## src/rtl/wb_arbiter.sv

```systemverilog
// Round-robin writeback arbiter: ALU, MEM and MUL share one ROB write port.
// Grant and stall are combinational; the winner's payload is registered onto the ROB port.
module wb_arbiter #(
  parameter int unsigned WORD_SIZE       = 32,
  parameter int unsigned ROB_ENTRY_WIDTH = 3,
  parameter int unsigned CNT_WIDTH       = 16
) (
  input  logic                       clk,
  input  logic                       reset,
  input  logic                       alu_valid,
  input  logic [ROB_ENTRY_WIDTH-1:0] alu_rob_id,
  input  logic [WORD_SIZE-1:0]       alu_data,
  input  logic [WORD_SIZE-1:0]       alu_pc,
  input  logic                       alu_exception,
  input  logic [WORD_SIZE-1:0]       alu_virtual_addr_exception,
  input  logic                       mem_valid,
  input  logic [ROB_ENTRY_WIDTH-1:0] mem_rob_id,
  input  logic [WORD_SIZE-1:0]       mem_data,
  input  logic [WORD_SIZE-1:0]       mem_pc,
  input  logic                       mem_exception,
  input  logic [WORD_SIZE-1:0]       mem_virtual_addr_exception,
  input  logic                       mul_valid,
  input  logic [ROB_ENTRY_WIDTH-1:0] mul_rob_id,
  input  logic [WORD_SIZE-1:0]       mul_data,
  input  logic [WORD_SIZE-1:0]       mul_pc,
  input  logic                       mul_exception,
  input  logic [WORD_SIZE-1:0]       mul_virtual_addr_exception,
  output logic                       alu_stall,
  output logic                       mem_stall,
  output logic                       mul_stall,
  output logic                       rob_wvalid,
  output logic [ROB_ENTRY_WIDTH-1:0] rob_wid,
  output logic [WORD_SIZE-1:0]       rob_wdata,
  output logic [WORD_SIZE-1:0]       rob_wpc,
  output logic                       rob_wexception,
  output logic [WORD_SIZE-1:0]       rob_wvaddr,
  output logic [1:0]                 rob_wsrc,
  output logic [CNT_WIDTH-1:0]       conflict_count
);

  typedef enum logic [1:0] {SRC_ALU = 2'd0, SRC_MEM = 2'd1, SRC_MUL = 2'd2, SRC_BAD = 2'd3} src_e;

  src_e                       last_grant_q, last_grant_d;
  src_e                       lg, o0, o1, o2, grant_idx;
  logic                       grant_vld;
  logic [2:0]                 valid_vec;
  logic                       conflict;

  logic                       wvalid_q, wvalid_d;
  logic [ROB_ENTRY_WIDTH-1:0] wid_q, wid_d;
  logic [WORD_SIZE-1:0]       wdata_q, wdata_d;
  logic [WORD_SIZE-1:0]       wpc_q, wpc_d;
  logic                       wexc_q, wexc_d;
  logic [WORD_SIZE-1:0]       wvaddr_q, wvaddr_d;
  logic [1:0]                 wsrc_q, wsrc_d;
  logic [CNT_WIDTH-1:0]       cnt_q, cnt_d;

  assign valid_vec = {mul_valid, mem_valid, alu_valid};
  assign conflict  = (alu_valid & mem_valid) | (alu_valid & mul_valid) | (mem_valid & mul_valid);

  // Rotating priority: the requester after the last winner goes first; 3 aliases to MUL.
  always_comb begin
    lg        = (last_grant_q == SRC_BAD) ? SRC_MUL : last_grant_q;
    o0        = SRC_ALU;
    o1        = SRC_MEM;
    o2        = SRC_MUL;
    grant_vld = 1'b0;
    grant_idx = SRC_ALU;
    case (lg)
      SRC_ALU: begin o0 = SRC_MEM; o1 = SRC_MUL; o2 = SRC_ALU; end
      SRC_MEM: begin o0 = SRC_MUL; o1 = SRC_ALU; o2 = SRC_MEM; end
      default: begin o0 = SRC_ALU; o1 = SRC_MEM; o2 = SRC_MUL; end
    endcase
    if (!reset) begin
      if (valid_vec[o0]) begin
        grant_vld = 1'b1;
        grant_idx = o0;
      end else if (valid_vec[o1]) begin
        grant_vld = 1'b1;
        grant_idx = o1;
      end else if (valid_vec[o2]) begin
        grant_vld = 1'b1;
        grant_idx = o2;
      end
    end
  end

  assign alu_stall = alu_valid && !(grant_vld && grant_idx == SRC_ALU);
  assign mem_stall = mem_valid && !(grant_vld && grant_idx == SRC_MEM);
  assign mul_stall = mul_valid && !(grant_vld && grant_idx == SRC_MUL);

  // Next-state: capture winner payload, hold payload when idle, saturate conflict counter.
  always_comb begin
    last_grant_d = last_grant_q;
    wvalid_d     = 1'b0;
    wid_d        = wid_q;
    wdata_d      = wdata_q;
    wpc_d        = wpc_q;
    wexc_d       = wexc_q;
    wvaddr_d     = wvaddr_q;
    wsrc_d       = wsrc_q;
    cnt_d        = cnt_q;
    if (grant_vld) begin
      wvalid_d     = 1'b1;
      last_grant_d = grant_idx;
      wsrc_d       = 2'(grant_idx);
      case (grant_idx)
        SRC_MEM: begin
          wid_d = mem_rob_id; wdata_d = mem_data; wpc_d = mem_pc;
          wexc_d = mem_exception; wvaddr_d = mem_virtual_addr_exception;
        end
        SRC_MUL: begin
          wid_d = mul_rob_id; wdata_d = mul_data; wpc_d = mul_pc;
          wexc_d = mul_exception; wvaddr_d = mul_virtual_addr_exception;
        end
        default: begin
          wid_d = alu_rob_id; wdata_d = alu_data; wpc_d = alu_pc;
          wexc_d = alu_exception; wvaddr_d = alu_virtual_addr_exception;
        end
      endcase
    end
    if (conflict && (cnt_q != {CNT_WIDTH{1'b1}})) begin
      cnt_d = cnt_q + CNT_WIDTH'(1);
    end
  end

  always_ff @(posedge clk) begin
    if (reset) begin
      last_grant_q <= SRC_MUL;
      wvalid_q     <= 1'b0;
      wid_q        <= '0;
      wdata_q      <= '0;
      wpc_q        <= '0;
      wexc_q       <= 1'b0;
      wvaddr_q     <= '0;
      wsrc_q       <= 2'd0;
      cnt_q        <= '0;
    end else begin
      last_grant_q <= last_grant_d;
      wvalid_q     <= wvalid_d;
      wid_q        <= wid_d;
      wdata_q      <= wdata_d;
      wpc_q        <= wpc_d;
      wexc_q       <= wexc_d;
      wvaddr_q     <= wvaddr_d;
      wsrc_q       <= wsrc_d;
      cnt_q        <= cnt_d;
    end
  end

  assign rob_wvalid     = wvalid_q;
  assign rob_wid        = wid_q;
  assign rob_wdata      = wdata_q;
  assign rob_wpc        = wpc_q;
  assign rob_wexception = wexc_q;
  assign rob_wvaddr     = wvaddr_q;
  assign rob_wsrc       = wsrc_q;
  assign conflict_count = cnt_q;

endmodule

```

## config.mk

```make
export PLATFORM = asap7
export DESIGN_NAME = wb_arbiter
export DESIGN_NICKNAME = d
export VERILOG_FILES = /design/src/rtl/wb_arbiter.sv
export SDC_FILE = /design/constraint.sdc
export NUM_CORES = 1
export LEC_CHECK = 0
export CORE_UTILIZATION = 57
export CORNER = BC
export DETAILED_ROUTE_END_ITERATION = 6
export DONT_BUFFER_PORTS = 1
export PLACE_DENSITY = 0.76
export SYNTH_ARGS = -nofsm -noshare
export SYNTH_HDL_FRONTEND = slang
export SYNTH_SLANG_ARGS = --single-unit
```

## constraint.sdc

```tcl
# times in ps, capacitances in fF
create_clock -name clk -period 255 [get_ports clk]
set_input_delay 38.25 -clock clk [delete_from_list [all_inputs] [get_ports clk]]
set_output_delay 38.25 -clock clk [all_outputs]
set_load 5 [all_outputs]
```

After elaboration in Yosys (flattened, before gate mapping):

Cells that the tools add are included.

* logic and storage cells: 59
* register bits: 121
* input bits: 305
* output and inout port bits: 122

* $lt $le $gt $ge: 3
* reduce and logical (&&, ||, !) cells: 12
* equal/unequal tests: 5
* bitwise logic cells: 5
* $add $sub $neg: 1
* mux-type cells: 24

Operators with widths (number)
* 32-bit case mux with 2 select lines: 3
* 16-bit by 1-bit adder with 16-bit output, second input constant: 1
* 16-bit != test, second input constant: 1
* 2-bit case mux with 2 select lines: 3
* 2-bit 2-to-1 mux: 5
* 2-bit by 3-bit less-than comparator with 1-bit output, second input constant: 3
* 1-bit 2-to-1 mux: 8
* 1-bit logical AND: 7
* 1-bit binary-select mux with 2-bit select: 3
* 3-bit case mux with 2 select lines: 1
* 2-bit by 1-bit == test with 1-bit output, second input constant: 2
* 2-bit == test, second input constant: 2
* 2-bit logical NOT: 2
* 1-bit bitwise AND: 3
* 1-bit logical NOT: 3
* 1-bit bitwise OR: 2
* 1-bit case mux with 2 select lines: 1

Depth between registers and ports, before layout:

Gate-level depths: netlist of run 1.

* word-level depth: 14
* gate-level depth with buffers: 7
* mapped depth without buffers: 4

Worst setup path before layout of run 1:

Ideal clock, no wire load.

* path kind: input to output
* start: in alu_valid
* end: out mul_stall
* stages on the path: 7
* slack: 55.9 ps
* data required time: 216.8 ps
* arrival time: 160.9 ps
* path buffers: 3
* cell sequence: BUFx3 NOR2x2 AO21x2 AND3x1 BUFx6f BUFx4f NOR2x1

* longest elaborated chain between the ends: 10
* elaborated cells on any way between the ends: 18
* classes of those cells: eq/ne: 1; mux: 14; reduce/logical: 3

RTL lines
* start, declared: RTL line 10 `input logic alu_valid,`
* 1-bit binary-select mux with 2-bit select: RTL line 81 `end else if (valid_vec[o2]) begin`
* 1-bit 2-to-1 mux (implied by the code): RTL line 81
* 2-bit 2-to-1 mux: RTL line 81
* 2-bit 2-to-1 mux: RTL line 78 `end else if (valid_vec[o1]) begin`
* 2-bit 2-to-1 mux: RTL line 75 `if (valid_vec[o0]) begin`
* 2-bit 2-to-1 mux: RTL line 74 `if (!reset) begin`
* 2-bit == test: RTL line 90 `assign mul_stall = mul_valid && !(grant_vld && grant_idx == SRC_MUL);`
* 1-bit logical AND *: RTL line 90
* 1-bit logical NOT *: RTL line 90
* 1-bit logical AND *: RTL line 90
* end, declared: RTL line 30 `output logic mul_stall,`

Every way passes the cells marked *; elsewhere a longest branch is shown, timed or not. The select of a mux whose other input is x is not followed.

Worst setup path after layout of run 1:

* start: reg last_grant_q[0]
* end: out mul_stall

* longest elaborated chain between the ends: 14
* elaborated cells on any way between the ends: 25
* classes of those cells: eq/ne: 3; mux: 18; reduce/logical: 4

RTL lines
* start, declared: RTL line 43 `src_e last_grant_q, last_grant_d;`
* start signal, assigned: RTL line 139 `last_grant_q <= last_grant_d;`
* 2-bit == test: RTL line 63 `lg = (last_grant_q == SRC_BAD) ? SRC_MUL : last_grant_q;`
* 2-bit 2-to-1 mux *: RTL line 63
* 2-bit by 1-bit == test with 1-bit output / 2-bit logical NOT (equally long branches): RTL line 69 `case (lg)`
* 2-bit case mux with 2 select lines: RTL line 69
* 1-bit binary-select mux with 2-bit select: RTL line 81
* 1-bit 2-to-1 mux (implied by the code): RTL line 81
* 2-bit 2-to-1 mux: RTL line 81
* 2-bit 2-to-1 mux: RTL line 78
* 2-bit 2-to-1 mux: RTL line 75
* 2-bit 2-to-1 mux: RTL line 74
* 2-bit == test: RTL line 90
* 1-bit logical AND *: RTL line 90
* 1-bit logical NOT *: RTL line 90
* 1-bit logical AND *: RTL line 90

Marked as above.

==> flow_summary.json, run 1 <==
{
  "synth-async-reset-ratio": 0,
  "yosysTopAreaCell": "DFFHQNx1",
  "worstSetupEndpointType": "output port",
  "setup-violations-final": 0,
  "tightest_slew_ps": 132,
  "worst_path_largest_cell_delay_ps": 46,
  "netlist_instances": 641,
  "fill_cells": 544,
  "syn_area_um2": 87.1,
  "drtIter0Drc": 530,
  "synth_area_leaders": "DFFHQNx1 40%, AO32x1 14%, AO222x2 12%",
  "cts_root_buf": "BUFx4",
  "cts-resized-gates": 0,
  "crit_chain": "NAND2x1, AO21x2, AND3x1, NOR2x1, BUFx3",
  "required_ps": 217,
  "period_share": 0.975,
  "syn_to_final_growth_pct": 30.1,
  "relSlewSlack": 0.587,
  "routed_wl_um": 3170,
  "grt_pass1_vias": 7128,
  "cts_sinks": 120,
  "layout_commonest_cell": "BUFx2",
  "fin_crit_ps": 248,
  "cp-start-kind": "flop",
  "seq_area_frac_synth": 0.402,
  "io_buffers": 0,
  "dieArea_um2": 206,
  "die_height_um": 14.4,
  "place_congestion": 0.616,
  "num_vias": 8953,
  "dpl.hpwl_um": 1950,
  "grt.total_usage": 0.153,
  "worstPathMaxFanout": 7,
  "slew_viol_final": 0,
  "rr_worst_depth": 7,
  "cap_viol_max_count": 0,
  "min_path_cells": 3,
  "coreArea_um2": 150,
  "synth_seq_cells": 120,
  "status": "finished clean",
  "grt_max_degree": 64,
  "syn_area_per_cell_um2": 0.136,
  "numCtsBuffers": 17,
  "setup_tns_ps": 0,
  "hp-class": "input pin to flop",
  "hold_violations": 0,
  "power.density_nw_per_um2": 19400,
  "synth_top_area_frac": 0.402,
  "criticalPathCategory": "flop to output port",
  "max-vdd-ir-drop_mv": 8.38,
  "synth_flop_cell": "DFFHQNx1",
  "io_pins": 427,
  "rows": 45,
  "yosysWarningCount": 1,
  "leakage_nw": 66.2,
  "wl_per_cell_um": 3.13,
  "cp.arrival_ps": 210,
  "syn_nets": 946,
  "max_freq_mhz": 4020,
  "die_x_um": 14.4,
  "clk_pin_slew_ps": 10,
  "fin_area_um2": 113,
  "start_util": 0.582,
  "cts_tree": "built",
  "htreeDepth": 4,
  "post_route_cells_drive_above_1_share": 0.477,
  "ant_nets": 0,
  "route.detailed.drc": 0,
  "final_cell_mix": "308 x BUFx2, 123 x INVx1, 120 x DFFHQNx1",
  "ys_types": 37,
  "fin_nets": 1216,
  "first_pass_iters": 4,
  "overflow": 0,
  "clock_latency_ps": 62,
  "cts_buffer_depth": 2,
  "placed_area_um2": 85.1,
  "via_per_inst": 8.84,
  "finClkSkew_ps": 5.06,
  "grt_pass1_wl_um": 3970,
  "slowest_stage": "DFFHQNx1",
  "antenna_cells": 0
}
-- through the flow --
step / hold WS (ps) / std cells / setup WS (ps) / total power (W) / utilization
after floorplan: 41.7 / 641 / 55.9 / 0.00115 / -
final: 3.10 / 1013 / 6.50 / 0.00219 / 0.757
after CTS: -11.0 / 852 / 7.42 / 0.00211 / 0.679
after detailed placement: 35.1 / 675 / 45.6 / 0.00116 / 0.569
after global placement: 35.5 / 675 / 48.3 / 0.00116 / 0.569
after global routing: -0.460 / 1013 / -3.17 / 0.00223 / 0.757
-- layer usage --
metal	global-route usage	up-vias	wire [µm]	part of all wire
M1	-	3030	-	-
M2	0.282	4241	769	0.24
M3	0.270	1320	1380	0.44
M4	0.123	350	694	0.22
M5	0.0887	10	319	0.10
M6	0	2	5	0.0016
M7	0	-	1	0.00032
-- worst max-delay path, delay by kind of cell, from the launching register on --
family,cells,cell delay (ps)
compound gates,1,18
buf+inv,1,20
simple gates,3,63
flops,1,46
-- cell type report --
type | instances | area [µm²] | area share
multi-input cells | 325 | 40.4 | 0.356
repair buffers | 323 | 24.1 | 0.213
clock inverters | 3 | 0.219 | 0.00193
clock buffers | 28 | 5.51 | 0.0486
inverters | 124 | 5.47 | 0.0483
flip-flops and latches | 120 | 35.0 | 0.309
well taps | 90 | 2.62 | 0.0232
-- registers in the layout, indices dropped and copies added, names as in the netlist --
signal / flops
rob_wdata: 32
rob_wpc: 32
rob_wvaddr: 32
conflict_count: 16
rob_wid: 3
last_grant_q: 2
rob_wexception: 1
rob_wsrc: 1
rob_wvalid: 1
-- synth_stat cells, drive strengths merged (4+ instances only) --
cell,number
OR3,4
AOI21,6
AO32,101
AO22,39
OA211,5
AND3,8
AO222,61
AO21,50
BUF,73
NAND2,4
INV,124
OR4,4
DFFHQN,120
AND2,6
NOR2,10
-- report_power, final --
| group | switching (W) | leakage, nW | internal [W] |
|---|---|---|---|
| clock | 0.000299 | 5.34 | 0.000601 |
| sequential | 0.0000201 | 19.4 | 0.000791 |
| combinational | 0.000271 | 41.4 | 0.000212 |
| total | 0.000591 | 66.2 | 0.00160 |
-- cells by family (layout without fill, tap and decap cells) --
kind of cell,after synthesis,in the layout,synth area share
simple gates,51,51,0.0613
compound gates,272,273,0.400
flops,120,120,0.402
buf+inv,197,478,0.135
fa+ha+maj,1,1,0.00151
-- worst paths after layout --
check | startpoint | end | slack, ps
max reg2reg | last_grant_q[0]$_SDFFE_PP0P_ | rob_wvaddr[31]$_SDFFE_PP0P_ | 11
min | mem_valid | last_grant_q[0]$_SDFFE_PP0P_ | 3
max | last_grant_q[0]$_SDFFE_PP0P_ | mul_stall | 7
min reg2reg | conflict_count[2]$_SDFFE_PP0P_ | conflict_count[2]$_SDFFE_PP0P_ | 45
-- repair_timing --
item | CTS | global route
setup buffers | 1 | 0
endpoints found under the hold margin | 109 | 95
hold buffers | 144 | 161
endpoints found under the setup margin | 1 | 0
No activity file was read; power rests on OpenSTA's default activity.
==> run 2: changes to the inputs <==
BUFFER_PORTS_ARGS = -buffer_cell BUFx2_ASAP7_75t_R   (was unset)
CORE_UTILIZATION = 45   (was 57)
DONT_BUFFER_PORTS = unset   (was 1)
PLACE_DENSITY = 0.87   (was 0.76)
==> run 2 against run 1 <==
Wire length is 6.7% higher. Largest power group unchanged. Highest routed layer is now M5. Global-route usage is 0.064 points lower. Die area is 23% higher. Worst setup slack better by 2.7 ps. First-iteration DRC count is 31% lower. Core utilization is 5.0 points lower. Clock power is 3.7% lower. Fmax is 1.1% higher. Register-to-register slack better by 25 ps. Design area is 19% higher.
==> flow_summary.json, run 2 (same netlist as run 1, synthesis figures left out) <==
{
  "io_pins": 427,
  "hp-class": "input pin to flop",
  "period_share": 0.964,
  "relSlewSlack": 0.493,
  "placed_area_um2": 117,
  "clk_pin_slew_ps": 10,
  "pwr-share-clk": 0.383,
  "num_vias": 9983,
  "grt_pass1_vias": 9222,
  "power.density_nw_per_um2": 16800,
  "ant_nets": 0,
  "worstSetupEndpointType": "output port",
  "crit_start": "last_grant_q[1]$_SDFFE_PP1P_",
  "die_x_um": 15.9,
  "leakage_nw": 79.9,
  "tightest_slew_ps": 162,
  "htreeDepth": 4,
  "cp.arrival_ps": 208,
  "setup-violations-final": 0,
  "grt_pass1_wl_um": 4810,
  "final_cell_mix": "597 x BUFx2, 123 x INVx1, 120 x DFFHQNx1",
  "cap_viol_max_count": 0,
  "holdCritStartpoint": "alu_virtual_addr_exception[22]",
  "rows": 51,
  "required_ps": 217,
  "finClkSkew_ps": 7.46,
  "fin_crit_ps": 246,
  "cts_root_buf": "BUFx4",
  "max-vdd-ir-drop_mv": 5.87,
  "first_pass_iters": 4,
  "clock_latency_ps": 64,
  "syn_to_final_growth_pct": 55.4,
  "layout_commonest_cell": "BUFx2",
  "antenna_cells": 0,
  "cts_sinks": 120,
  "setup_tns_ps": 0,
  "cts_buffer_depth": 2,
  "rsz0062_at_grt": "no",
  "start_util": 0.456,
  "drtIter0Drc": 367,
  "overflow": 0,
  "coreArea_um2": 191,
  "post_route_cells_drive_above_1_share": 0.604,
  "p_int_w": 0.00165,
  "route.detailed.drc": 0,
  "cts_tree": "built",
  "combPwrFrac": 0.261,
  "numCtsBuffers": 17,
  "hold_ws_ps": 1.49,
  "hold_violations": 0,
  "worstPathMaxFanout": 32,
  "grt.total_usage": 0.153,
  "fin_nets": 1510,
  "dpl.hpwl_um": 2370,
  "switchingPower_w": 0.000619,
  "p_sw_frac": 0.273,
  "max_freq_mhz": 4070,
  "grt_max_degree": 65,
  "wl_per_cell_um": 2.56,
  "r2r_start": "last_grant_q[1]$_SDFFE_PP1P_",
  "io_buffers": 426,
  "status": "finished clean",
  "die_height_um": 15.9,
  "routed_wl_um": 3380,
  "criticalPathCategory": "flop to output port",
  "place_congestion": 0.599,
  "slew_viol_final": 0,
  "cp-start-kind": "flop",
  "fin_area_um2": 135,
  "pwr-share-seq": 0.357,
  "via_per_inst": 7.57,
  "dieArea_um2": 253
}
## run 2: changes by cell type in the layout (fill, tap and decap cells not counted), sizes merged
cell   change
BUF      +295
OA211      -1
## run 2: worst max-delay path, stage by stage, from the launching register on
cell,delay (ps)
DFFHQNx1,45
INVx1,13
OA211x2,27
BUFx6f,18
NOR2x1,12
BUFx3,18
## run 2: per-layer routing
layer | wire (µm) | track usage | share of wire | vias up
M1 | - | - | - | 3615
M5 | 352 | 0.0905 | 0.10 | 0
M4 | 622 | 0.0767 | 0.18 | 310
M3 | 1490 | 0.285 | 0.44 | 1155
M2 | 920 | 0.303 | 0.27 | 4903
M6 | 0 | 0 | 0 | 0
M7 | 0 | 0 | 0 | -
## run 2: timing repair
action / 4_1_cts / 5_1_grt
pin swaps: 1 / 0
gates cloned: 0 / 0
resized for setup: 1 / 2
setup buffers: 1 / 1
hold buffers: 130 / 40
endpoints found under the hold margin: 72 / 29
setup endpoints to repair: 2 / 2
## run 2: metrics by stage
stage | utilization | power, W | cells | setup slack [ps]
2_1_floorplan | - | 0.00115 | 641 | 55.9
3_3_place_gp | 0.613 | 0.00133 | 1116 | 37.1
3_5_place_dp | 0.613 | 0.00134 | 1116 | 35.6
4_1_cts | 0.692 | 0.00225 | 1278 | 7.36
5_1_grt | 0.708 | 0.00231 | 1319 | 2.43
6_report | 0.708 | 0.00227 | 1319 | 9.20
## run 2: area by class of cell
class                      instances  area [µm²]
tap                              102        2.97
multi-input combinational        324        40.4
clock inverter                     3       0.248
inverter                         124        5.47
clock buffer                      28        5.23
fill                             842        55.8
sequential                       120        35.0
timing repair buffer             618        46.0
## run 2: path summary, 6_finish.rpt
kind	to	slack [ps]	cells past startpoint
worst max-delay path	alu_stall	9	5
worst min-delay path	rob_wvaddr[22]$_SDFFE_PP0P_	1	3
worst max register to register	rob_wvaddr[2]$_SDFFE_PP0P_	37	7
worst min register to register	conflict_count[2]$_SDFFE_PP0P_	46	1
## run 2: power groups by stage
stage	Sequential, W	Clock [W]	Combinational, W
2_1_floorplan	0.000827	0	0.000325
5_1_grt	0.000811	0.000893	0.000609
3_3_place_gp	0.000828	0	0.000504
4_1_cts	0.000809	0.000870	0.000567
6_report	0.000809	0.000868	0.000592
3_5_place_dp	0.000829	0	0.000508
==> run 3: changes to the inputs <==
BUFFER_PORTS_ARGS = unset   (was -buffer_cell BUFx2_ASAP7_75t_R)
CORE_UTILIZATION = 57   (was 45)
DONT_BUFFER_PORTS = 1   (was unset)
PLACE_DENSITY = 0.8   (was 0.87)
clock period = 235 ps   (was 255 ps; I/O delays follow)
==> run 3 against run 2 <==
The run now ends with setup timing unresolved. Critical path depth increased by 3. Wire length decreased by 2.2%. Core utilization increased by 5.5 points. Global-route usage increased by 0.58 points. Sequential cell count unchanged. Via count decreased by 8.9%. Hold slack improved by 0.80 ps. Design area decreased by 16%. Clock power increased by 12%. Worst setup slack got worse by 9.2 ps. Critical path type is now flop to flop. Largest cell class is now multi-input gates.
==> flow_summary.json, run 3 (same netlist as run 1, synthesis figures left out) <==
{
  "status": "complete, but fails checks",
  "failed_checks": "setup timing",
  "io_buffers": 0,
  "rr_worst_depth": 8,
  "cts_root_buf": "BUFx4",
  "setup-violations-final": 1,
  "coreArea_um2": 150,
  "setup_slack_ps": -0.0253,
  "io_pins": 427,
  "worstSetupEndpointType": "flop",
  "final_cell_mix": "311 x BUFx2, 123 x INVx1, 120 x DFFHQNx1",
  "grt_pass1_wl_um": 4090,
  "fill_cells": 526,
  "required_ps": 290,
  "wl_m2_um": 774,
  "finClkSkew_ps": 3.31,
  "routed_wl_um": 3310,
  "wl_per_cell_um": 3.24,
  "htreeDepth": 4,
  "grt.total_usage": 0.158,
  "hold_end": "rob_wpc[26]$_SDFFE_PP0P_",
  "slew_viol_final": 0,
  "cap_viol_max_count": 0,
  "leakage_nw": 67.2,
  "final_cells": 1021,
  "layout_commonest_cell": "BUFx2",
  "max-vdd-ir-drop_mv": 10.8,
  "dr_wl_m3_um": 1470,
  "crit_start": "last_grant_q[0]$_SDFFE_PP0P_",
  "crit_path_frequent_cell": "BUFx2",
  "ant_nets": 0,
  "clk_pin_slew_ps": 11,
  "antenna_cells": 0,
  "die_x_um": 14.4,
  "fin_crit_ps": 235,
  "period_share": 1.00,
  "start_util": 0.582,
  "first_pass_iters": 4,
  "syn_to_final_growth_pct": 31.1,
  "max_freq_mhz": 4250,
  "dpl.hpwl_um": 2000,
  "power.density_nw_per_um2": 20900,
  "die_height_um": 14.4,
  "post_route_cells_drive_above_1_share": 0.483,
  "worst_path_largest_cell_delay_ps": 46,
  "fin_nets": 1223,
  "min_path_cells": 3,
  "drtIter0Drc": 437,
  "cts_tree": "built",
  "criticalPathCategory": "flop to flop",
  "dp_cells": 679,
  "route.detailed.drc": 0,
  "reg2reg_setup_slack_ps": -0.03,
  "holdCritStartpoint": "alu_pc[26]",
  "hold_violations": 0,
  "relSlewSlack": 0.442,
  "clock_latency_ps": 61,
  "cp-start-kind": "flop",
  "tightest_slew_ps": 179,
  "setup_tns_ps": -0.0253,
  "grt_max_degree": 76,
  "numCtsBuffers": 17,
  "r2r_start": "last_grant_q[0]$_SDFFE_PP0P_",
  "grt_pass1_vias": 7229,
  "overflow": 0,
  "crit_chain": "AND2x2, OA211x2, BUFx3, BUFx4f, AO22x1, BUFx2, AO21x1, BUFx2",
  "slowest_stage": "DFFHQNx1",
  "worstPathMaxFanout": 31,
  "r2r_end": "rob_wdata[26]$_SDFFE_PP0P_",
  "hp-class": "input pin to flop",
  "cts_buffer_depth": 2,
  "pre_cts_ws_ps": 28.2,
  "place_congestion": 0.588,
  "num_vias": 9092,
  "via_per_inst": 8.90,
  "cp.arrival_ps": 290,
  "rows": 45,
  "wl_m4_um": 710,
  "cts_sinks": 120,
  "dieArea_um2": 206
}
[run 3: report_power, final]
group          total, W  internal (W)  switching, W  leakage [nW]
Clock          0.000969      0.000643      0.000326          5.27
Sequential     0.000880      0.000858     0.0000221          19.4
Combinational  0.000532      0.000232      0.000300          42.5
[run 3: repair_timing]
action,CTS,global route
endpoints found under the setup margin,3,6
cloned,0,1
setup buffers,2,0
endpoints found under the hold margin,109,95
pin swaps,1,4
hold buffers,144,163
resized for setup,5,2
[run 3: layer usage]
layer / global-route usage / vias to the layer above / share of wire
M7: 0 / - / 0
M1: - / 3042 / -
M4: 0.115 / 360 / 0.21
M2: 0.296 / 4301 / 0.23
M5: 0.107 / 10 / 0.11
M3: 0.274 / 1379 / 0.44
M6: 0 / 0 / 0.0015
[run 3: layout make-up]
type / instances / area (µm²) / share of cell area
Multi-Input combinational cell: 324 / 40.4 / 0.354
Sequential cell: 120 / 35.0 / 0.307
Timing Repair Buffer: 331 / 24.9 / 0.218
Clock buffer: 30 / 5.54 / 0.0485
Inverter: 124 / 5.47 / 0.0479
Tap cell: 90 / 2.62 / 0.0230
Clock inverter: 2 / 0.175 / 0.00153
[run 3: worst max-delay path by stage]
stage	endpoint	slack, ps	cells past startpoint
floorplan	conflict_count[1]$_SDFFE_PP0P_	40	5
global placement	conflict_count[10]$_SDFFE_PP0P_	32	4
detailed placement	conflict_count[10]$_SDFFE_PP0P_	28	4
CTS	alu_stall	2	5
global route	alu_stall	-0.3	5
finish	rob_wdata[26]$_SDFFE_PP0P_	-0.03	8
[run 3: worst max-delay path: cells and delay by family (launching register included)]
| kind | cells | cell delay [ps] |
|---|---|---|
| buffers and inverters | 4 | 76 |
| AO/OA/AOI/OAI | 3 | 74 |
| flip-flops | 1 | 46 |
| AND/OR/NAND/NOR | 1 | 21 |
[run 3: per-stage QoR]
stage | hold slack, ps | area [µm²] | util | power, W
after global placement | 32.1 | 85.5 | 0.571 | 0.00126
after global routing | -0.563 | 114 | 0.763 | 0.00242
final | 2.30 | 114 | 0.763 | 0.00238
after floorplan | 41.7 | 87.1 | - | 0.00125
after CTS | -14.3 | 102 | 0.683 | 0.00228
after detailed placement | 32.2 | 85.5 | 0.571 | 0.00126
